Note: the PDK is modified. The flow below ran on ASAP7 with modified .lib files, in which the cells' delays, pin capacitances and power were randomly rescaled. The results are therefore not those of the original ASAP7. The other PDK files (.lef, .gds, wire RC) are unchanged.

$ cat src/rtl/serial_receiver.sv
// Purpose : 8N1 UART-style receiver (optional even parity) that feeds the parallel-to-processor input.
// Latency : character_received pulses one cycle after the mid-stop-bit sample (~10 bit periods after the start edge).
// Backpressure: none. The serial line cannot be stalled, and each new character overwrites parallel_out.
//
// Ports:
//   clk                 sole clock, rising edge
//   reset               asynchronous, active-high
//   serial_in           asynchronous serial line, idles high, LSB first
//   parallel_out[7:0]   last correctly framed character
//   character_received  1-cycle pulse when parallel_out is updated
//   framing_error       1-cycle pulse when the stop bit is sampled low
//   parity_error        1-cycle pulse on parity mismatch (constant 0 without parity)
//   busy                high whenever the FSM is not in IDLE
//
// Configuration macro: SERIAL_RECEIVER_PARITY_EN
//   Defined   : an even-parity bit sits between data bit 7 and the stop bit.
//   Undefined : there is no PARITY state, and parity_error is tied low.

module serial_receiver #(
  parameter int BIT_TICKS = 16
) (
  input  logic       clk,
  input  logic       reset,
  input  logic       serial_in,
  output logic [7:0] parallel_out,
  output logic       character_received,
  output logic       framing_error,
  output logic       parity_error,
  output logic       busy
);

  localparam int CW = $clog2(BIT_TICKS);
  localparam logic [CW-1:0] HALF_M1 = CW'(BIT_TICKS / 2 - 1);
  localparam logic [CW-1:0] FULL_M1 = CW'(BIT_TICKS - 1);

  typedef enum logic [2:0] {
    S_IDLE,
    S_START,
    S_DATA,
`ifdef SERIAL_RECEIVER_PARITY_EN
    S_PARITY,
`endif
    S_STOP,
    S_BREAK
  } state_t;

  state_t          state, state_nxt;
  logic            rx_meta, rx_s;
  logic [CW-1:0]   cnt;
  logic [2:0]      idx;
  logic [7:0]      shreg;

  logic            cnt_clr;
  logic            shift_en;
  logic            load_out;
  logic            fe_set;
`ifdef SERIAL_RECEIVER_PARITY_EN
  logic            par_cap;
  logic            pe_set;
  logic            par_bad;
`endif

  // Two-flop synchronizer. The flops reset to the idle (high) level, so a
  // reset never looks like a start edge by itself.
  always_ff @(posedge clk or posedge reset) begin
    if (reset) begin
      rx_meta <= 1'b1;
      rx_s    <= 1'b1;
    end else begin
      rx_meta <= serial_in;
      rx_s    <= rx_meta;
    end
  end

  always_ff @(posedge clk or posedge reset) begin
    if (reset) state <= S_IDLE;
    else       state <= state_nxt;
  end

  always_comb begin
    state_nxt = state;
    cnt_clr   = 1'b0;
    shift_en  = 1'b0;
    load_out  = 1'b0;
    fe_set    = 1'b0;
`ifdef SERIAL_RECEIVER_PARITY_EN
    par_cap   = 1'b0;
    pe_set    = 1'b0;
`endif
    case (state)
      S_IDLE: begin
        if (!rx_s) begin
          state_nxt = S_START;
          cnt_clr   = 1'b1;
        end
      end
      // Re-check the line at the middle of the start bit to reject glitches.
      S_START: begin
        if (cnt == HALF_M1) begin
          cnt_clr   = 1'b1;
          state_nxt = rx_s ? S_IDLE : S_DATA;
        end
      end
      // Sampling is aligned to the bit centre because the START state
      // consumed half a bit period.
      S_DATA: begin
        if (cnt == FULL_M1) begin
          cnt_clr  = 1'b1;
          shift_en = 1'b1;
          if (idx == 3'd7) begin
`ifdef SERIAL_RECEIVER_PARITY_EN
            state_nxt = S_PARITY;
`else
            state_nxt = S_STOP;
`endif
          end
        end
      end
`ifdef SERIAL_RECEIVER_PARITY_EN
      S_PARITY: begin
        if (cnt == FULL_M1) begin
          cnt_clr   = 1'b1;
          par_cap   = 1'b1;
          state_nxt = S_STOP;
        end
      end
`endif
      S_STOP: begin
        if (cnt == FULL_M1) begin
          cnt_clr = 1'b1;
          if (rx_s) begin
            state_nxt = S_IDLE;
`ifdef SERIAL_RECEIVER_PARITY_EN
            if (par_bad) pe_set   = 1'b1;
            else         load_out = 1'b1;
`else
            load_out = 1'b1;
`endif
          end else begin
            fe_set    = 1'b1;
            state_nxt = S_BREAK;
          end
        end
      end
      // A low line in BREAK must not count as a start edge. Wait for the
      // line to go high before arming again.
      S_BREAK: begin
        if (rx_s) state_nxt = S_IDLE;
      end
      default: state_nxt = S_IDLE;
    endcase
  end

  // Bit-period counter. It only runs while a frame is being timed, and every
  // terminal compare clears it, so it never wraps.
  always_ff @(posedge clk or posedge reset) begin
    if (reset) begin
      cnt <= '0;
    end else if (cnt_clr) begin
      cnt <= '0;
    end else if (state == S_START || state == S_DATA ||
`ifdef SERIAL_RECEIVER_PARITY_EN
                 state == S_PARITY ||
`endif
                 state == S_STOP) begin
      cnt <= cnt + CW'(1);
    end else begin
      cnt <= '0;
    end
  end

  always_ff @(posedge clk or posedge reset) begin
    if (reset) begin
      idx   <= 3'd0;
      shreg <= 8'h00;
    end else begin
      if (shift_en) begin
        shreg <= {rx_s, shreg[7:1]};
        idx   <= idx + 3'd1;
      end else if (state != S_DATA) begin
        idx <= 3'd0;
      end
    end
  end

`ifdef SERIAL_RECEIVER_PARITY_EN
  // Even parity: the data bits plus the parity bit must hold an even count of ones.
  always_ff @(posedge clk or posedge reset) begin
    if (reset)                 par_bad <= 1'b0;
    else if (state == S_START) par_bad <= 1'b0;
    else if (par_cap)          par_bad <= rx_s ^ (^shreg);
  end
`endif

  // Output register. It loads only from a complete, verified frame, so
  // shift-register contents from a partial frame are never visible here.
  always_ff @(posedge clk or posedge reset) begin
    if (reset) begin
      parallel_out       <= 8'h00;
      character_received <= 1'b0;
      framing_error      <= 1'b0;
    end else begin
      character_received <= load_out;
      framing_error      <= fe_set;
      if (load_out) parallel_out <= shreg;
    end
  end

`ifdef SERIAL_RECEIVER_PARITY_EN
  always_ff @(posedge clk or posedge reset) begin
    if (reset) parity_error <= 1'b0;
    else       parity_error <= pe_set;
  end
`else
  assign parity_error = 1'b0;
`endif

  assign busy = (state != S_IDLE);

endmodule

$ cat config.mk
export PLATFORM = asap7
export DESIGN_NAME = serial_receiver
export DESIGN_NICKNAME = d
export VERILOG_FILES = /design/src/rtl/serial_receiver.sv
export SDC_FILE = /design/constraint.sdc
export NUM_CORES = 1
export LEC_CHECK = 0
export ABC_CLOCK_PERIOD_IN_PS = 370
export BC_NLDM_LIB_FILES = /design/modified/asap7sc7p5t_AO_RVT_FF_nldm_211120.lib /design/modified/asap7sc7p5t_INVBUF_RVT_FF_nldm_220122.lib /design/modified/asap7sc7p5t_OA_RVT_FF_nldm_211120.lib /design/modified/asap7sc7p5t_SIMPLE_RVT_FF_nldm_211120.lib /design/modified/asap7sc7p5t_SEQ_RVT_FF_nldm_220123.lib
export BUFFER_PORTS_ARGS = -buffer_cell BUFx2_ASAP7_75t_R
export CAP_MARGIN = 5
export CORE_MARGIN = 1
export CORE_UTILIZATION = 40
export CORNER = BC
export CTS_BUF_LIST = BUFx16f_ASAP7_75t_R
export CTS_CLUSTER_SIZE = 24
export DETAILED_ROUTE_END_ITERATION = 12
export SLEW_MARGIN = 10
export SYNTH_ARGS = -nofsm -noshare
export SYNTH_HDL_FRONTEND = slang
export SYNTH_SLANG_ARGS = --single-unit
$ cat constraint.sdc
# times in ps, capacitances in fF
create_clock -name clk -period 370 [get_ports clk]
set_input_delay 111 -clock clk [delete_from_list [all_inputs] [get_ports clk]]
set_output_delay 111 -clock clk [all_outputs]
set_load 1 [all_outputs]
$ cat asap7_excerpts/config.mk
# From asap7/config.mk (excerpt)
# A value set with ?= is a default, which the design's own settings replace.
export DONT_USE_CELLS          = *x1p*_ASAP7* *xp*_ASAP7*
export DONT_USE_CELLS          += SDF* ICG*
export MIN_ROUTING_LAYER       ?= M2
export MIN_CLK_ROUTING_LAYER   ?= M4
export MAX_ROUTING_LAYER       ?= M7
$ cat asap7_excerpts/tech.lef
# From asap7/lef/asap7_tech_1x_201209.lef (excerpt)
LAYER M1
  TYPE ROUTING ;
  DIRECTION VERTICAL ;
  PITCH 0.036 ;
  WIDTH 0.018 ;
END M1
LAYER M2
  TYPE ROUTING ;
  DIRECTION HORIZONTAL ;
  WIDTH 0.018 ;
  PITCH 0.045 0.036 ;
END M2
LAYER M3
  TYPE ROUTING ;
  DIRECTION VERTICAL ;
  PITCH 0.036 ;
  WIDTH 0.018 ;
END M3
LAYER M4
  TYPE ROUTING ;
  DIRECTION HORIZONTAL ;
  PITCH 0.048 ;
  WIDTH 0.024 ;
END M4
LAYER M5
  TYPE ROUTING ;
  DIRECTION VERTICAL ;
  PITCH 0.048 ;
  WIDTH 0.024 ;
END M5
LAYER M6
  TYPE ROUTING ;
  DIRECTION HORIZONTAL ;
  PITCH 0.064 ;
  WIDTH 0.032 ;
END M6
LAYER M7
  TYPE ROUTING ;
  DIRECTION VERTICAL ;
  PITCH 0.064 ;
  WIDTH 0.032 ;
  TYPE ROUTING ;
  DIRECTION VERTICAL ;
END M7
# From asap7/lef/asap7sc7p5t_28_R_1x_220121a.lef (excerpt)
SITE asap7sc7p5t
  CLASS CORE ;
  SIZE 0.054 BY 0.270 ;
END asap7sc7p5t
$ cat asap7_excerpts/setRC.tcl
# From asap7/setRC.tcl (excerpt)
# Resistance in kohm and capacitance in fF, per um of wire. Final timing uses extracted values instead.
set_layer_rc -layer M2 -resistance 4.62311E-02 -capacitance 1.84542E-01
set_layer_rc -layer M3 -resistance 3.63251E-02 -capacitance 1.53955E-01
set_layer_rc -layer M4 -resistance 2.03083E-02 -capacitance 1.89434E-01
set_layer_rc -layer M5 -resistance 1.93005E-02 -capacitance 1.71593E-01
set_layer_rc -layer M6 -resistance 1.18619E-02 -capacitance 1.76146E-01
set_layer_rc -layer M7 -resistance 1.25311E-02 -capacitance 1.47030E-01
set_wire_rc -signal -resistance 3.23151E-02 -capacitance 1.73323E-01
set_wire_rc -clock -resistance 5.13971E-02 -capacitance 1.44549E-01
$ cat asap7_excerpts/modified/cells.lib
/* modified .lib (not the original values) */
/* An excerpt, not the whole library; the values are the modified ones that the flow read. Cells:
   for some kinds of gate, the type with the most total area after synthesis of the first run. It
   also covers part of the worst setup path after synthesis of the first run. Delay tables are given
   for some arcs of that path, cut to the rows and columns near its slews and loads. The other
   tables are samples, cut to their first index points. All files have the units and conditions of
   the first. Other cells, attributes and tables are omitted. */
/* /design/modified/asap7sc7p5t_AO_RVT_FF_nldm_211120.lib (modified) */
library (asap7sc7p5t_AO_RVT_FF_nldm_211120) {
  delay_model : table_lookup;
  capacitive_load_unit (1,ff);
  leakage_power_unit : "1pW";
  time_unit : "1ps";
  voltage_unit : "1V";
  nom_voltage : 0.77;
  lu_table_template (delay_template_7x7_x1) {
    variable_1 : input_net_transition;
    variable_2 : total_output_net_capacitance;
  }
  cell (AOI21x1_ASAP7_75t_R) {
    area : 0.11664;
    leakage_power () {
      value : 130.884;
    }
    pin (Y) {
      direction : output;
      function : "(!A1 * !B) + (!A2 * !B)";
      max_capacitance : 23.04;
      timing () {
        related_pin : "A1";
        timing_sense : negative_unate;
        timing_type : combinational;
        cell_rise (delay_template_7x7_x1) {
          index_1 ("5, 10");
          index_2 ("0.36, 0.72, 1.44");
          values ( \
            "4.35674, 5.11319, 6.55449", \
            "5.0431, 5.88403, 7.3503" \
          );
        }
      }
    }
    pin (A1) {
      direction : input;
      capacitance : 1.37617;
    }
    pin (A2) {
      direction : input;
      capacitance : 1.20964;
    }
    pin (B) {
      direction : input;
      capacitance : 1.3782;
    }
  }
}
/* /design/modified/asap7sc7p5t_INVBUF_RVT_FF_nldm_220122.lib (modified) */
library (asap7sc7p5t_INVBUF_RVT_FF_nldm_211120) {
  lu_table_template (delay_template_7x7_x1) {
    variable_1 : input_net_transition;
    variable_2 : total_output_net_capacitance;
  }
  cell (BUFx12f_ASAP7_75t_R) {
    area : 0.26244;
    leakage_power () {
      value : 662.762;
    }
    pin (Y) {
      direction : output;
      function : "A";
      max_capacitance : 368.64;
      timing () {
        related_pin : "A";
        timing_sense : positive_unate;
        timing_type : combinational;
        cell_rise (delay_template_7x7_x1) {
          index_1 ("5, 10, 20");
          index_2 ("5.76, 11.52, 23.04");
          values ( \
            "11.0633, 12.8112, 15.8332", \
            "12.4927, 14.2367, 17.2561", \
            "14.8316, 16.5957, 19.6279" \
          );
        }
      }
    }
    pin (A) {
      direction : input;
      capacitance : 3.46033;
    }
  }
  cell (INVx1_ASAP7_75t_R) {
    area : 0.04374;
    leakage_power () {
      value : 31.6377;
    }
    pin (Y) {
      direction : output;
      function : "!A";
      max_capacitance : 46.08;
      timing () {
        related_pin : "A";
        timing_sense : negative_unate;
        timing_type : combinational;
        cell_rise (delay_template_7x7_x1) {
          index_1 ("5, 10, 20");
          index_2 ("0.72, 1.44, 2.88");
          values ( \
            "4.01549, 5.54232, 8.53211", \
            "5.15819, 6.84248, 9.8188", \
            "6.77535, 9.01259, 12.538" \
          );
        }
      }
    }
    pin (A) {
      direction : input;
      capacitance : 0.765762;
    }
  }
}
/* /design/modified/asap7sc7p5t_OA_RVT_FF_nldm_211120.lib (modified) */
library (asap7sc7p5t_OA_RVT_FF_nldm_211120) {
  lu_table_template (delay_template_7x7_x1) {
    variable_1 : input_net_transition;
    variable_2 : total_output_net_capacitance;
  }
  cell (OA21x2_ASAP7_75t_R) {
    area : 0.10206;
    leakage_power () {
      value : 161.014;
    }
    pin (Y) {
      direction : output;
      function : "(A1 * B) + (A2 * B)";
      max_capacitance : 92.16;
      timing () {
        related_pin : "A1";
        timing_sense : positive_unate;
        timing_type : combinational;
        cell_rise (delay_template_7x7_x1) {
          index_1 ("5, 10, 20");
          index_2 ("1.44, 2.88");
          values ( \
            "17.3581, 20.1666", \
            "18.9801, 21.7892", \
            "22.0898, 24.87" \
          );
        }
      }
    }
    pin (A1) {
      direction : input;
      capacitance : 0.537971;
    }
    pin (A2) {
      direction : input;
      capacitance : 0.564186;
    }
    pin (B) {
      direction : input;
      capacitance : 0.553599;
    }
  }
}
/* /design/modified/asap7sc7p5t_SIMPLE_RVT_FF_nldm_211120.lib (modified) */
library (asap7sc7p5t_SIMPLE_RVT_FF_nldm_250407) {
  lu_table_template (delay_template_7x7) {
    variable_1 : input_net_transition;
    variable_2 : total_output_net_capacitance;
  }
  power_lut_template (power_template_7x7) {
    variable_1 : input_transition_time;
    variable_2 : total_output_net_capacitance;
  }
  cell (AND2x2_ASAP7_75t_R) {
    area : 0.08748;
    pin (Y) {
      direction : output;
      function : "(A * B)";
      max_capacitance : 92.16;
      timing () {
        related_pin : "A";
        timing_sense : positive_unate;
        timing_type : combinational;
        cell_fall (delay_template_7x7) {
          index_1 ("40, 80");
          index_2 ("2.88, 5.76, 11.52");
          values ( \
            "31.0056, 35.4438, 43.4085", \
            "39.6559, 44.2673, 52.3505" \
          );
        }
      }
    }
    pin (A) {
      direction : input;
      capacitance : 0.531595;
    }
    pin (B) {
      direction : input;
      capacitance : 0.54239;
    }
  }
  cell (AND3x1_ASAP7_75t_R) {
    area : 0.08748;
    cell_leakage_power : 60.6134;
    leakage_power () {
      value : 60.6134;
    }
    pin (Y) {
      direction : output;
      function : "(A * B * C)";
      max_capacitance : 46.08;
      internal_power () {
        related_pin : "C";
        rise_power (power_template_7x7) {
          index_1 ("5, 10, 20");
          index_2 ("0.72, 1.44, 2.88");
          values ( \
            "0.26073, 0.26781, 0.276355", \
            "0.253042, 0.260046, 0.268617", \
            "0.245909, 0.250491, 0.258126" \
          );
        }
      }
    }
    pin (A) {
      direction : input;
      capacitance : 0.614123;
    }
    pin (B) {
      direction : input;
      capacitance : 0.5757;
    }
    pin (C) {
      direction : input;
      capacitance : 0.606692;
    }
  }
  cell (NAND2x1_ASAP7_75t_R) {
    area : 0.08748;
    cell_leakage_power : 72.2926;
    leakage_power () {
      value : 72.2926;
    }
    pin (Y) {
      direction : output;
      function : "(!A) + (!B)";
      max_capacitance : 46.08;
      timing () {
        related_pin : "B";
        timing_sense : negative_unate;
        timing_type : combinational;
        cell_rise (delay_template_7x7) {
          index_1 ("5, 10, 20");
          index_2 ("0.72, 1.44, 2.88");
          values ( \
            "6.97716, 9.30954, 13.7505", \
            "8.74033, 11.1064, 15.557", \
            "11.2517, 14.3808, 19.3366" \
          );
        }
      }
      internal_power () {
        related_pin : "B";
        rise_power (power_template_7x7) {
          index_1 ("5, 10, 20");
          index_2 ("0.72, 1.44");
          values ( \
            "0.186474, 0.203877", \
            "0.170076, 0.185174", \
            "0.164278, 0.17331" \
          );
        }
      }
    }
    pin (A) {
      direction : input;
      capacitance : 1.1653;
    }
    pin (B) {
      direction : input;
      capacitance : 1.16699;
    }
  }
  cell (NOR2x1_ASAP7_75t_R) {
    area : 0.08748;
    cell_leakage_power : 76.149;
    leakage_power () {
      value : 76.149;
    }
    pin (Y) {
      direction : output;
      function : "(!A * !B)";
      max_capacitance : 46.08;
      timing () {
        related_pin : "A";
        timing_sense : negative_unate;
        timing_type : combinational;
        cell_rise (delay_template_7x7) {
          index_1 ("5, 10, 20");
          index_2 ("0.72, 1.44, 2.88");
          values ( \
            "7.13901, 9.12662, 13.0141", \
            "8.42133, 10.4724, 14.3794", \
            "10.0734, 12.5188, 16.8601" \
          );
        }
      }
    }
    pin (A) {
      direction : input;
      capacitance : 1.19838;
    }
    pin (B) {
      direction : input;
      capacitance : 1.21461;
    }
  }
  cell (OR3x1_ASAP7_75t_R) {
    area : 0.08748;
    cell_leakage_power : 126.684;
    leakage_power () {
      value : 126.684;
    }
    pin (Y) {
      direction : output;
      function : "(A) + (B) + (C)";
      max_capacitance : 46.08;
      timing () {
        related_pin : "A";
        timing_sense : positive_unate;
        timing_type : combinational;
        cell_rise (delay_template_7x7) {
          index_1 ("5, 10");
          index_2 ("0.72, 1.44, 2.88");
          values ( \
            "7.48915, 9.04958, 11.9743", \
            "8.54415, 10.1066, 13.037" \
          );
        }
      }
    }
    pin (A) {
      direction : input;
      capacitance : 0.843267;
    }
    pin (B) {
      direction : input;
      capacitance : 0.791011;
    }
    pin (C) {
      direction : input;
      capacitance : 0.833686;
    }
  }
  cell (TIEHIx1_ASAP7_75t_R) {
    area : 0.04374;
    cell_leakage_power : 1.27997;
    leakage_power () {
      value : 1.27997;
    }
    pin (H) {
      direction : output;
      function : "1";
    }
  }
  cell (XOR2x2_ASAP7_75t_R) {
    area : 0.16038;
    cell_leakage_power : 217.654;
    leakage_power () {
      value : 217.654;
    }
    pin (Y) {
      direction : output;
      function : "(A * !B) + (!A * B)";
      max_capacitance : 92.16;
      timing () {
        related_pin : "A";
        timing_sense : non_unate;
        timing_type : combinational;
        cell_rise (delay_template_7x7) {
          index_1 ("5, 10, 20");
          index_2 ("1.44, 2.88, 5.76");
          values ( \
            "18.7767, 20.8782, 24.4554", \
            "19.9694, 22.0742, 25.6508", \
            "22.0438, 24.1503, 27.7291" \
          );
        }
      }
    }
    pin (A) {
      direction : input;
      capacitance : 1.24478;
    }
    pin (B) {
      direction : input;
      capacitance : 1.35217;
    }
  }
}
/* /design/modified/asap7sc7p5t_SEQ_RVT_FF_nldm_220123.lib (modified) */
library (asap7sc7p5t_SEQ_RVT_FF_nldm_220123) {
  lu_table_template (delay_template_7x7) {
    variable_1 : input_net_transition;
    variable_2 : total_output_net_capacitance;
  }
  power_lut_template (passive_power_template_7x1) {
    variable_1 : input_transition_time;
  }
  cell (DFFASRHQNx1_ASAP7_75t_R) {
    area : 0.37908;
    leakage_power () {
      value : 278.38;
    }
    pin (QN) {
      direction : output;
      function : "IQN";
      max_capacitance : 46.08;
      timing () {
        related_pin : "CLK";
        timing_sense : non_unate;
        timing_type : rising_edge;
        cell_fall (delay_template_7x7) {
          index_1 ("5, 10");
          index_2 ("2.88, 5.76");
          values ( \
            "64.0565, 77.2542", \
            "66.1635, 79.3571" \
          );
        }
      }
    }
    pin (CLK) {
      direction : input;
      capacitance : 0.442774;
      internal_power () {
        when : "(!D * !RESETN * !SETN * !QN)";
        rise_power (passive_power_template_7x1) {
          index_1 ("5, 10");
          values ( \
            "0.224115, 0.220872" \
          );
        }
      }
    }
    pin (D) {
      direction : input;
      capacitance : 0.548618;
    }
    pin (RESETN) {
      direction : input;
      capacitance : 0.70656;
    }
    pin (SETN) {
      direction : input;
      capacitance : 1.02472;
    }
    ff (IQN,IQNN) {
      clear : "!SETN";
      clocked_on : "CLK";
      next_state : "!D";
      preset : "!RESETN";
    }
  }
}
Results with the modified .lib:
==> After elaboration in Yosys (flattened, before gate mapping) <==
Cells that the tools add are included.
{ "op_classes": {"n_shift": 0, "n_reduce_logical": 7, "multipliers": 0, "add_sub_neg": 2, "order_cmp": 0, "n_eq_ne": 14, "n_div": 0, "muxes": 23, "n_bitwise": 0} }
{ "op_table": {"columns": ["operator", "n"], "rows": [
  ["2-to-1 mux 3 bit", 9],
  ["case mux 3 bit (5 select lines)", 1],
  ["inequality test 2 bit (second input constant)", 6],
  ["2-to-1 mux 1 bit", 9],
  ["2-to-1 mux 4 bit", 2],
  ["== test 3 x 2 -> 1 bit (second input constant)", 2],
  ["== test 3 bit (second input constant)", 2],
  ["AND reduction 6 bit", 1],
  ["adder 4 x 1 -> 4 bit (second input constant)", 1],
  ["== test 4 x 3 -> 1 bit (second input constant)", 1],
  ["== test 4 bit (second input constant)", 1],
  ["adder 3 x 1 -> 3 bit (second input constant)", 1],
  ["== test 3 x 1 -> 1 bit (second input constant)", 1],
  ["zero test 3 bit", 1],
  ["inequality test 3 x 2 -> 1 bit (second input constant)", 1],
  ["case mux 1 bit (3 select lines)", 1],
  ["nonzero test 3 bit", 1],
  ["logical OR 1 bit", 2],
  ["2-to-1 mux 2 bit", 1],
  ["nonzero test 2 bit", 1],
  ["OR reduction 2 bit", 1]
]} }
{ "totals": {"regBits": 30, "latch_bits": 0, "out_inout_bits": 12, "mem_count": 0, "ram_bits": 0, "mem_bits_ro": 0, "wordCells": 55, "input_bits": 3} }

==> Longest topological paths before layout <==
Gate-level depths: netlist of the first run.
{ "logic_depth": {"word_depth": 5, "depth_mapped": 7, "mapped_depth_nobuf": 5} }

==> Least setup slack after synthesis of the first run <==
OpenSTA, ideal clock, no wires.
{ "synth_timing": {"path_type": "register to output", "start": "reg state[2]", "end": "out busy", "n_path_buf": 0, "setup_slack_ps": 143.9, "stages_incl_launch_ff": 3, "t_arrival_ps": 115.1, "t_required_ps": 259.0, "path_cell_list": "DFFASRHQNx1 > AND2x2 > NAND2x1"} }
{ "synth_via": {"elab_chain_len": 1} }
{ "synth_rtl": {"columns": ["item", "line", "rtl"], "rows": [
  ["start, declared", "47", "state_t state, state_nxt;"],
  ["start signal, assigned", "77", "else state <= state_nxt;"],
  ["nonzero test 3 bit", "218", "assign busy = (state != S_IDLE);"],
  ["end, declared", "29", "output logic busy"]
]} }
Every way passes these cells.

==> Final worst setup path of the first run <==
Same ends and word-level chain as after synthesis.

==> The excerpt's cells in the synthesized netlist of the first run <==
{ "synth_cells_by_type": {"columns": ["lib_cell", "n", "area_um2"], "rows": [
  ["DFFASRHQNx1", 30, 11.372],
  ["AND3x1", 14, 1.225],
  ["NAND2x1", 13, 1.137],
  ["OA21x2", 10, 1.021],
  ["INVx1", 19, 0.831],
  ["AOI21x1", 6, 0.700],
  ["AND2x2", 7, 0.612],
  ["XOR2x2", 3, 0.481],
  ["BUFx12f", 1, 0.262],
  ["NOR2x1", 3, 0.262],
  ["OR3x1", 3, 0.262],
  ["TIEHIx1", 1, 0.044],
  ["other types (16)", 21, 2.318],
  ["all cells", 131, 20.529]
]} }

==> Worst setup path after synthesis of the first run, arc by arc <==
OpenSTA, ideal clock, no wires.
{ "synth_launch": {"path_type": "register to output", "launch_clk_at_ps": 0.0} }
{ "synth_arcs": {"columns": ["lib_cell", "pins", "edges", "input_transition_ps", "output_load_fF", "arc_delay_ps", "t_out_ps"], "rows": [
  ["DFFASRHQNx1", "CLK -> QN", "rise -> fall", 0.0, 4.91, 71.2, 71.2],
  ["AND2x2", "A -> Y", "fall -> fall", 49.9, 2.91, 33.2, 104.4],
  ["NAND2x1", "B -> Y", "fall -> rise", 13.6, 1.00, 10.7, 115.1]
]} }
{ "synth_capture": {"t_arrival_ps": 115.1, "t_required_ps": 259.0, "setup_slack_ps": 143.9} }

Results with the modified .lib:
==> qor.yml, run 1 <==
status: "complete, no violations"
dr.pass1.iters: 2
cts_tree: "built"
vias: 1227
setup_tns_ps: 0
hold_viol: 0
setup_viol: 0
gp_congestion: 0.501
core_sq_um: 50.0
ir_worst_vdd_mv: 5.01
startpoint_type: "flop"
clk_latency_ps: 31
post_cts.repair.setup_buffers: 0
whs_ps: 41.1
hpwl_microns: 225
place_area_sq_um: 23.7
worstMarginPinSlew_ps: 131
cts.htree.levels: 2
clockBufferDepth: 2
first_iter_violations: 20
grt_usage_pct: 5.10
diodes: 0
leakage_nw: 15.9
p_int_w: 0.000341
hold_class: "reg2reg"
die_y_microns: 9.16
yosys_register_bits: 30
drc: 0
holdPathEnd: "rx_s"
worst_ep_required_time_ps: 259
clockPowerShare_pct: 39.2
drt-total-wl_microns: 311
grt-ovfl-total: 0
max_slew_margin_pct: 59.0
drive_above_1_share_pct: 27.1
fin_crit_sh_pct: 76.1
syn_area_sq_um: 20.5
place_ws_ps: 122
die_w_microns: 9.16
cp-end-kind: "primary output"
rsz0062_at_grt: "no"
fin_nets: 179
design_area_sq_um: 25.5
ant_nets: 0
cap_viol_max_count: 0
synth_warnings: 1
rr_worst_depth: 4
fin_ws_ps: 88.4
p_sw_share_pct: 34.7
die_area_sq_um: 84.0
core.rowCount: 26
grt_start_max_net_pins: 31
area_growth_pct: 24.0
arrival_ps: 171
grt_pass1_wl_microns: 547
fillCellCount: 278
seqPwrFrac_pct: 31.7
holdBufCountCts: 0
final_cell_mix: "DFFASRHQNx1, TIEHIx1, INVx1"
min_path_cells: 1
r2r_slack_ps: 124
worstReg2RegEnd: "parallel_out[5]"
cts.sink_count: 30
yosys.cell_types.count: 28
min-delay-start: "rx_meta"
syn-instance-count: 131
skew_ps: 1.78
fmax_mhz: 3550
avgSynthCellArea_sq_um: 0.157
path_max_fanout: 7
pin_count: 15
cts-root-buf: "BUFx16f"
port_buffers: 13
p_sw_w: 0.000181
report.final.slew_viol_count: 0
power.density_nw_per_um2: 20500
rr_startpoint: "state[1]"
cts_buffers: 5
min_period_ps: 282
synth-seq-area-share_pct: 55.4
postCtsResizedCells: 0
final_core_util_pct: 50.9
comb_power_share_pct: 29.0
avgViaCountPerCell: 5.36
grt_pass1_vias: 1200
post_drt_wl_per_cell_microns: 1.36
start_util_pct: 41.0
path_clk_slew_ps: 7
path_class: "reg2out"
==> cells in the mapped netlist, drive strengths merged <==
cell type | instances | area (sq um)
AOI21 | 6 | 0.700
BUF | 4 | 0.554
NOR2 | 4 | 0.408
AND3 | 16 | 1.43
OR2 | 1 | 0.0875
OR5 | 1 | 0.117
XOR2 | 3 | 0.481
AO21 | 2 | 0.175
AO32 | 1 | 0.117
NAND2 | 14 | 1.28
AND2 | 7 | 0.612
TIELO | 1 | 0.0437
OAI21 | 2 | 0.233
TIEHI | 1 | 0.0437
OA21 | 10 | 1.02
OR3 | 5 | 0.496
OR4 | 2 | 0.233
DFFASRHQN | 30 | 11.4
AOI211 | 1 | 0.175
INV | 19 | 0.831
AND5 | 1 | 0.117
==> logic make-up (layout without fill, tap and decap cells) <==
logic type,Yosys count,in the layout,synth area share [%]
compound gates,22,22,11.8
xor+xnor,3,3,2.34
buf+inv,23,40,6.75
flops,30,30,55.4
other cells,2,31,0.426
simple gates,51,51,23.3
==> metal layers <==
layer  GRT usage, %  vias up  routed length [microns]
M1                -      482                        -
M3             8.98       58                      143
M4             2.78       14                       26
M6                0        0                        0
M7                0        -                        0
M5             2.10        0                       10
M2             11.3      673                      130
==> registers in the layout (all words and copies together) (netlist names) <==
register / count
framing_error: 1
idx: 3
rx_s: 1
character_received: 1
rx_meta: 1
state: 3
parallel_out: 8
shreg: 8
cnt: 4
==> worst max-delay path by stage <==
stage               startpoint    to  cells past startpoint
floorplan             state[2]  busy                      2
global placement      state[2]  busy                      3
detailed placement    state[2]  busy                      3
CTS                   state[2]  busy                      3
global route          state[2]  busy                      3
finish                state[2]  busy                      3
==> per-stage QoR <==
step	power, W	cells
6_report	0.000522	229
5_1_grt	0.000541	229
4_1_cts	0.000527	229
3_5_place_dp	0.000319	221
3_3_place_gp	0.000317	221
2_1_floorplan	0.000291	160
==> worst max-delay path, cell delays in order (launching register included) <==
cell and delay, ps:
DFFASRHQNx1 76, AND2x2 35, NAND2x1 11, BUFx2 17
==> cell type report <==
type                            count  area (sq um)  share of cell area [%]
Sequential cell                    30          11.4                    44.7
Inverter                           19         0.831                    3.26
Tap cell                           52          1.52                    5.96
Clock buffer                        5          1.60                    6.30
Tie cell                           31          1.36                    5.33
Multi-Input combinational cell     76          7.68                    30.2
Clock inverter                      3         0.146                   0.573
Timing Repair Buffer               13         0.948                    3.72
==> power by group through the flow <==
stage          logic [W]  clock network, W  registers, W
6_report        0.000152          0.000205      0.000166
5_1_grt         0.000161          0.000211      0.000170
4_1_cts         0.000153          0.000207      0.000166
3_5_place_dp    0.000152                 0      0.000167
3_3_place_gp    0.000151                 0      0.000166
2_1_floorplan   0.000129                 0      0.000162
(Power assumes the default switching activity.)
==> run 2, diff against run 1 <==
--- a/config.mk
+++ b/config.mk
@@ -5,7 +5,7 @@
 export SDC_FILE = /design/constraint.sdc
 export NUM_CORES = 1
 export LEC_CHECK = 0
-export ABC_CLOCK_PERIOD_IN_PS = 370
+export ABC_CLOCK_PERIOD_IN_PS = 260
 export BC_NLDM_LIB_FILES = /design/modified/asap7sc7p5t_AO_RVT_FF_nldm_211120.lib /design/modified/asap7sc7p5t_INVBUF_RVT_FF_nldm_220122.lib /design/modified/asap7sc7p5t_OA_RVT_FF_nldm_211120.lib /design/modified/asap7sc7p5t_SIMPLE_RVT_FF_nldm_211120.lib /design/modified/asap7sc7p5t_SEQ_RVT_FF_nldm_220123.lib
 export BUFFER_PORTS_ARGS = -buffer_cell BUFx2_ASAP7_75t_R
 export CAP_MARGIN = 5
==> constraint.sdc (replaced) <==
# times in ps, capacitances in fF
create_clock -name clk -period 260 [get_ports clk]
set_input_delay 78 -clock clk [delete_from_list [all_inputs] [get_ports clk]]
set_output_delay 78 -clock clk [all_outputs]
set_load 1 [all_outputs]
Results with the modified .lib:
==> run 2 against run 1 <==
First-iteration DRC count fell by 50%. Sequential share of layout area fell by 0.46 points. Setup slack got worse by 76 ps. Non-clock buffer count rose by 3. Die area did not move. Global-route usage fell by 0.17 points. Count of clock-buffer cells in the layout did not move. Via count rose by 4.5%. Register-to-register slack got worse by 92 ps. Clock skew rose by 0.57 ps. Highest routed layer unchanged. Clock power rose by 41%. Hold slack improved by 0.52 ps.
==> qor.yml, run 2 (synthesized netlist as in run 1, its figures left out) <==
status: "complete, no violations"
path_class: "reg2out"
skew_ps: 2.35  # +0.574 ps
path_max_fanout: 7  # unchanged
hold_viol: 0  # unchanged
cp-end-kind: "primary output"
fin_ws_ps: 12.4  # -76.0 ps
gp_congestion: 0.487  # -2.9%
grt-ovfl-total: 0  # unchanged
design_area_sq_um: 25.7  # +1.0%
postCtsResizedCells: 0  # unchanged
cp_slowest_stage_delay_ps: 78  # +2 ps
final_core_util_pct: 51.4  # +0.52 points
grt_start_max_net_pins: 17  # -45%
core.rowCount: 26  # unchanged
leakage_nw: 16.3  # +2.2%
pin_count: 15  # unchanged
port_buffers: 13  # unchanged
fin_crit_sh_pct: 95.2
report.final.slew_viol_count: 0  # unchanged
start_util_pct: 41.0  # unchanged
ir_worst_vdd_mv: 7.93  # +58%
area_growth_pct: 25.3
die_w_microns: 9.16  # unchanged
cap_viol_max_count: 0  # unchanged
avgViaCountPerCell: 5.53  # +3.1%
place_area_sq_um: 24.0  # +1.1%
post_cts.repair.setup_buffers: 0  # unchanged
cts-root-buf: "BUFx16f"
worst_ep_required_time_ps: 182  # -77 ps
setup_tns_ps: 0  # unchanged
first_iter_violations: 10  # -50%
min_period_ps: 248
hpwl_microns: 238  # +5.9%
drc: 0  # unchanged
holdBufCountCts: 0  # unchanged
clk_latency_ps: 31  # about the same
hold_class: "reg2reg"
grt_usage_pct: 4.93  # -0.17 points
die_y_microns: 9.16  # unchanged
startpoint_type: "flop"
ant_nets: 0  # unchanged
rsz0062_at_grt: "no"
drt-total-wl_microns: 316  # +1.6%
cts_buffers: 5  # unchanged
fmax_mhz: 4040
setup_viol: 0  # unchanged
vias: 1282  # +4.5%
worstMarginPinSlew_ps: 76.0  # -55.3 ps
place_ws_ps: 36.3  # -85.6 ps
core_sq_um: 50.0  # unchanged
diodes: 0  # unchanged
die_area_sq_um: 84.0  # unchanged
dr.pass1.iters: 2  # unchanged
fin_nets: 182  # +1.7%
reg_top3: "parallel_out x8, shreg x8, cnt x4"
drive_above_1_share_pct: 28.3  # +1.2 points
post_drt_wl_per_cell_microns: 1.36  # +0.29%
path_clk_slew_ps: 7  # about the same
cts.sink_count: 30  # unchanged
cts_tree: "built"
grt_pass1_wl_microns: 536  # -2.0%
cts.htree.levels: 2  # unchanged
clockBufferDepth: 2  # unchanged
grt_pass1_vias: 1170  # -2.5%
max_slew_margin_pct: 76.3  # +17 points
power.density_nw_per_um2: 29100  # +42%
final_cell_mix: "DFFASRHQNx1, TIEHIx1, INVx1"
arrival_ps: 170  # about the same
path_cells: "AND2x2, NAND2x1, BUFx2"
slowest_stage: "DFFASRHQNx1"
==> run 2: changes by cell type in the layout (fill, tap and decap cells not counted), sizes merged <==
cell | previous run | this run
BUF | 18 | 21
==> run 2: worst paths after layout <==
| kind | from | end | slack, ps | depth (start not counted) |
|---|---|---|---|---|
| worst min register to register | rx_meta | rx_s | 42 | 1 |
| worst max register to register | state[2] | shreg[0] | 32 | 4 |
| min in group asynchronous | reset | shreg[1] | 52 | 2 |
| worst max-delay path | state[2] | busy | 12 | 3 |
| worst min-delay path | rx_meta | rx_s | 42 | 1 |
| max in group asynchronous | reset | parallel_out[6] | 150 | 3 |
==> run 2: area by class of cell <==
| cell class | count | area, sq um |
|---|---|---|
| fill | 253 | 24.3 |
| sequential | 30 | 11.4 |
| multi-input combinational | 76 | 7.68 |
| clock buffer | 5 | 1.60 |
| tap | 52 | 1.52 |
| tie | 31 | 1.36 |
| timing repair buffer | 16 | 1.21 |
| inverter | 19 | 0.831 |
| clock inverter | 3 | 0.146 |
==> run 2: through the flow <==
stage | power (W) | instances | hold slack (ps)
5_1_grt | 0.000771 | 232 | 41.6
3_3_place_gp | 0.000454 | 224 | 39.8
4_1_cts | 0.000751 | 232 | 40.8
6_report | 0.000748 | 232 | 41.6
2_1_floorplan | 0.000414 | 160 | 39.5
3_5_place_dp | 0.000458 | 224 | 40.5
==> run 2: report_power, final <==
group	internal [W]	switching [W]
combinational	0.000111	0.000109
sequential	0.000166	0.0000714
clock	0.000210	0.0000801
total	0.000487	0.000261
==> run 2: worst max-delay path, delay by kind of cell, from the launching register on <==
family | cells | cell delay, ps
flip-flops | 1 | 78
AND/OR/NAND/NOR | 2 | 46
buffers and inverters | 1 | 14
==> run 2: layer usage <==
metal	vias to the layer above	wire (microns)	GRT usage [%]
M7	-	0	0
M6	0	0	0
M5	0	10	2.25
M4	14	26	2.11
M3	68	160	9.31
M2	712	118	10.6
M1	488	-	-
==> run 3, diff against run 2 <==
--- a/config.mk
+++ b/config.mk
@@ -5,7 +5,7 @@
 export SDC_FILE = /design/constraint.sdc
 export NUM_CORES = 1
 export LEC_CHECK = 0
-export ABC_CLOCK_PERIOD_IN_PS = 260
+export ABC_CLOCK_PERIOD_IN_PS = 320
 export BC_NLDM_LIB_FILES = /design/modified/asap7sc7p5t_AO_RVT_FF_nldm_211120.lib /design/modified/asap7sc7p5t_INVBUF_RVT_FF_nldm_220122.lib /design/modified/asap7sc7p5t_OA_RVT_FF_nldm_211120.lib /design/modified/asap7sc7p5t_SIMPLE_RVT_FF_nldm_211120.lib /design/modified/asap7sc7p5t_SEQ_RVT_FF_nldm_220123.lib
 export BUFFER_PORTS_ARGS = -buffer_cell BUFx2_ASAP7_75t_R
 export CAP_MARGIN = 5
==> constraint.sdc (replaced) <==
# times in ps, capacitances in fF
create_clock -name clk -period 320 [get_ports clk]
set_input_delay 96 -clock clk [delete_from_list [all_inputs] [get_ports clk]]
set_output_delay 96 -clock clk [all_outputs]
set_load 0.5 [all_outputs]
Results with the modified .lib:
==> run 3 against run 2 <==
Flip-flop and latch count stayed put. Largest power group unchanged. Critical path depth stayed put. Count of clock-buffer cells in the layout stayed put. Die area stayed put. Sequential power is 19% lower. Highest routed layer unchanged. Critical path type unchanged. Combinational power is 21% lower. Clock skew is 0.24 ps higher. Final cell count is 1.3% lower. Design area is 0.91% lower.
==> qor.yml, run 3 (synthesized netlist as in run 1, its figures left out) <==
clockBufferDepth: 2  # unchanged
cp_slowest_stage_delay_ps: 77  # about the same
place_ws_ps: 71.7  # +35.5 ps
grt_pass1_vias: 1127  # -3.7%
ant_nets: 0  # unchanged
dr.pass1.iters: 2  # unchanged
holdBufCountCts: 0  # unchanged
die_y_microns: 9.16  # unchanged
power.density_nw_per_um2: 23700  # -18%
path_class: "reg2out"
fin_nets: 179  # -1.6%
first_iter_violations: 11  # +1
drc: 0  # unchanged
core_sq_um: 50.0  # unchanged
skew_ps: 2.59  # +0.241 ps
pin_count: 15  # unchanged
clockPowerShare_pct: 39.6  # +0.8 points
leakage_nw: 15.9  # -1.9%
path_cells: "AND2x2, NAND2x1, BUFx2"
port_buffers: 13  # unchanged
seqPwrFrac_pct: 31.9  # +0.2 points
start_util_pct: 41.0  # unchanged
vias: 1245  # -2.9%
status: "complete, no violations"
worstMarginPinSlew_ps: 136  # +60.1 ps
fin_ws_ps: 54.2  # +41.9 ps
post_cts.repair.setup_buffers: 0  # unchanged
cts.htree.levels: 2  # unchanged
grt_pass1_wl_microns: 525  # -2.1%
worst_ep_required_time_ps: 224  # +42 ps
p_sw_share_pct: 34.7  # -0.19 points
path_clk_slew_ps: 7  # about the same
hold_class: "reg2reg"
hpwl_microns: 229  # -3.9%
startpoint_type: "flop"
reg_top3: "parallel_out x8, shreg x8, cnt x4"
path_max_fanout: 7  # unchanged
clk_latency_ps: 31  # about the same
final_cell_mix: "DFFASRHQNx1, TIEHIx1, INVx1"
core.rowCount: 26  # unchanged
cap_viol_max_count: 0  # unchanged
grt-ovfl-total: 0  # unchanged
cts_buffers: 5  # unchanged
slowest_stage: "DFFASRHQNx1"
hold_viol: 0  # unchanged
p_int_w: 0.000395  # -19%
setup_viol: 0  # unchanged
die_w_microns: 9.16  # unchanged
min_period_ps: 266
drt-total-wl_microns: 308  # -2.5%
max_slew_margin_pct: 57.5  # -19 points
diodes: 0  # unchanged
grt_usage_pct: 5.00  # +0.064 points
setup_tns_ps: 0  # unchanged
rsz0062_at_grt: "no"
area_growth_pct: 24.1
ir_worst_vdd_mv: 5.35  # -33%
die_area_sq_um: 84.0  # unchanged
grt_start_max_net_pins: 31  # +14
gp_congestion: 0.485  # -0.37%
avgViaCountPerCell: 5.44  # -1.6%
cts.sink_count: 30  # unchanged
postCtsResizedCells: 0  # unchanged
p_sw_w: 0.000210  # -20%
report.final.slew_viol_count: 0  # unchanged
cts_tree: "built"
p_total_w: 0.000605  # -19%
fin_crit_sh_pct: 83.1
fmax_mhz: 3760
comb_power_share_pct: 28.5  # -1.0 points
arrival_ps: 170  # about the same
post_drt_wl_per_cell_microns: 1.34  # -1.3%
cts-root-buf: "BUFx16f"
cp-end-kind: "primary output"
drive_above_1_share_pct: 27.7  # -0.65 points
## run 3: cell type report
cell class	count	area [sq um]
Multi-Input combinational cell	76	7.68
Tie cell	31	1.36
Inverter	19	0.831
Clock buffer	5	1.60
Fill cell	255	24.6
Sequential cell	30	11.4
Clock inverter	3	0.175
Timing Repair Buffer	13	0.948
Tap cell	52	1.52
## run 3: worst paths after layout
| check | start | slack, ps | end | depth (start not counted) |
|---|---|---|---|---|
| setup / recovery | state[2] | 54 | busy | 3 |
| setup reg to reg | state[1] | 71 | parallel_out[2] | 4 |
| hold / removal | rx_meta | 40 | rx_s | 1 |
| max in group asynchronous | reset | 169 | rx_s | 2 |
| min in group asynchronous | reset | 84 | shreg[0] | 2 |
| hold reg to reg | rx_meta | 40 | rx_s | 1 |
## run 3: metal layers
| metal | GRT usage, % | wire, microns | vias to the layer above | share of wire [%] |
|---|---|---|---|---|
| M2 | 10.8 | 128 | 704 | 42 |
| M3 | 9.16 | 151 | 47 | 49 |
| M4 | 2.20 | 20 | 12 | 6.5 |
| M5 | 2.45 | 9 | 0 | 2.9 |
| M1 | - | - | 482 | - |
| M6 | 0 | 0 | 0 | 0 |
| M7 | 0 | 0 | - | 0 |
## run 3: power groups by stage
stage / Sequential, W / Clock [W] / Combinational, W
finish: 0.000193 / 0.000239 / 0.000173
global route: 0.000197 / 0.000247 / 0.000182
CTS: 0.000193 / 0.000242 / 0.000174
detailed placement: 0.000194 / 0 / 0.000174
global placement: 0.000193 / 0 / 0.000172
floorplan: 0.000187 / 0 / 0.000146
## run 3: per-stage QoR
step                std cells  cell area, sq um  hold slack [ps]  utilization, %
global placement          221              23.7             39.6            47.4
global route              229              25.5             41.5            50.9
floorplan                 160              21.8             39.5               -
finish                    229              25.5             40.1            50.9
detailed placement        221              23.7             39.8            47.4
CTS                       229              25.5             40.1            50.9
## run 3: critical path, delay by kind of cell (launching register included)
| family | cells | cell delay, ps |
|---|---|---|
| flip-flops | 1 | 77 |
| buffers and inverters | 1 | 16 |
| AND/OR/NAND/NOR | 2 | 45 |
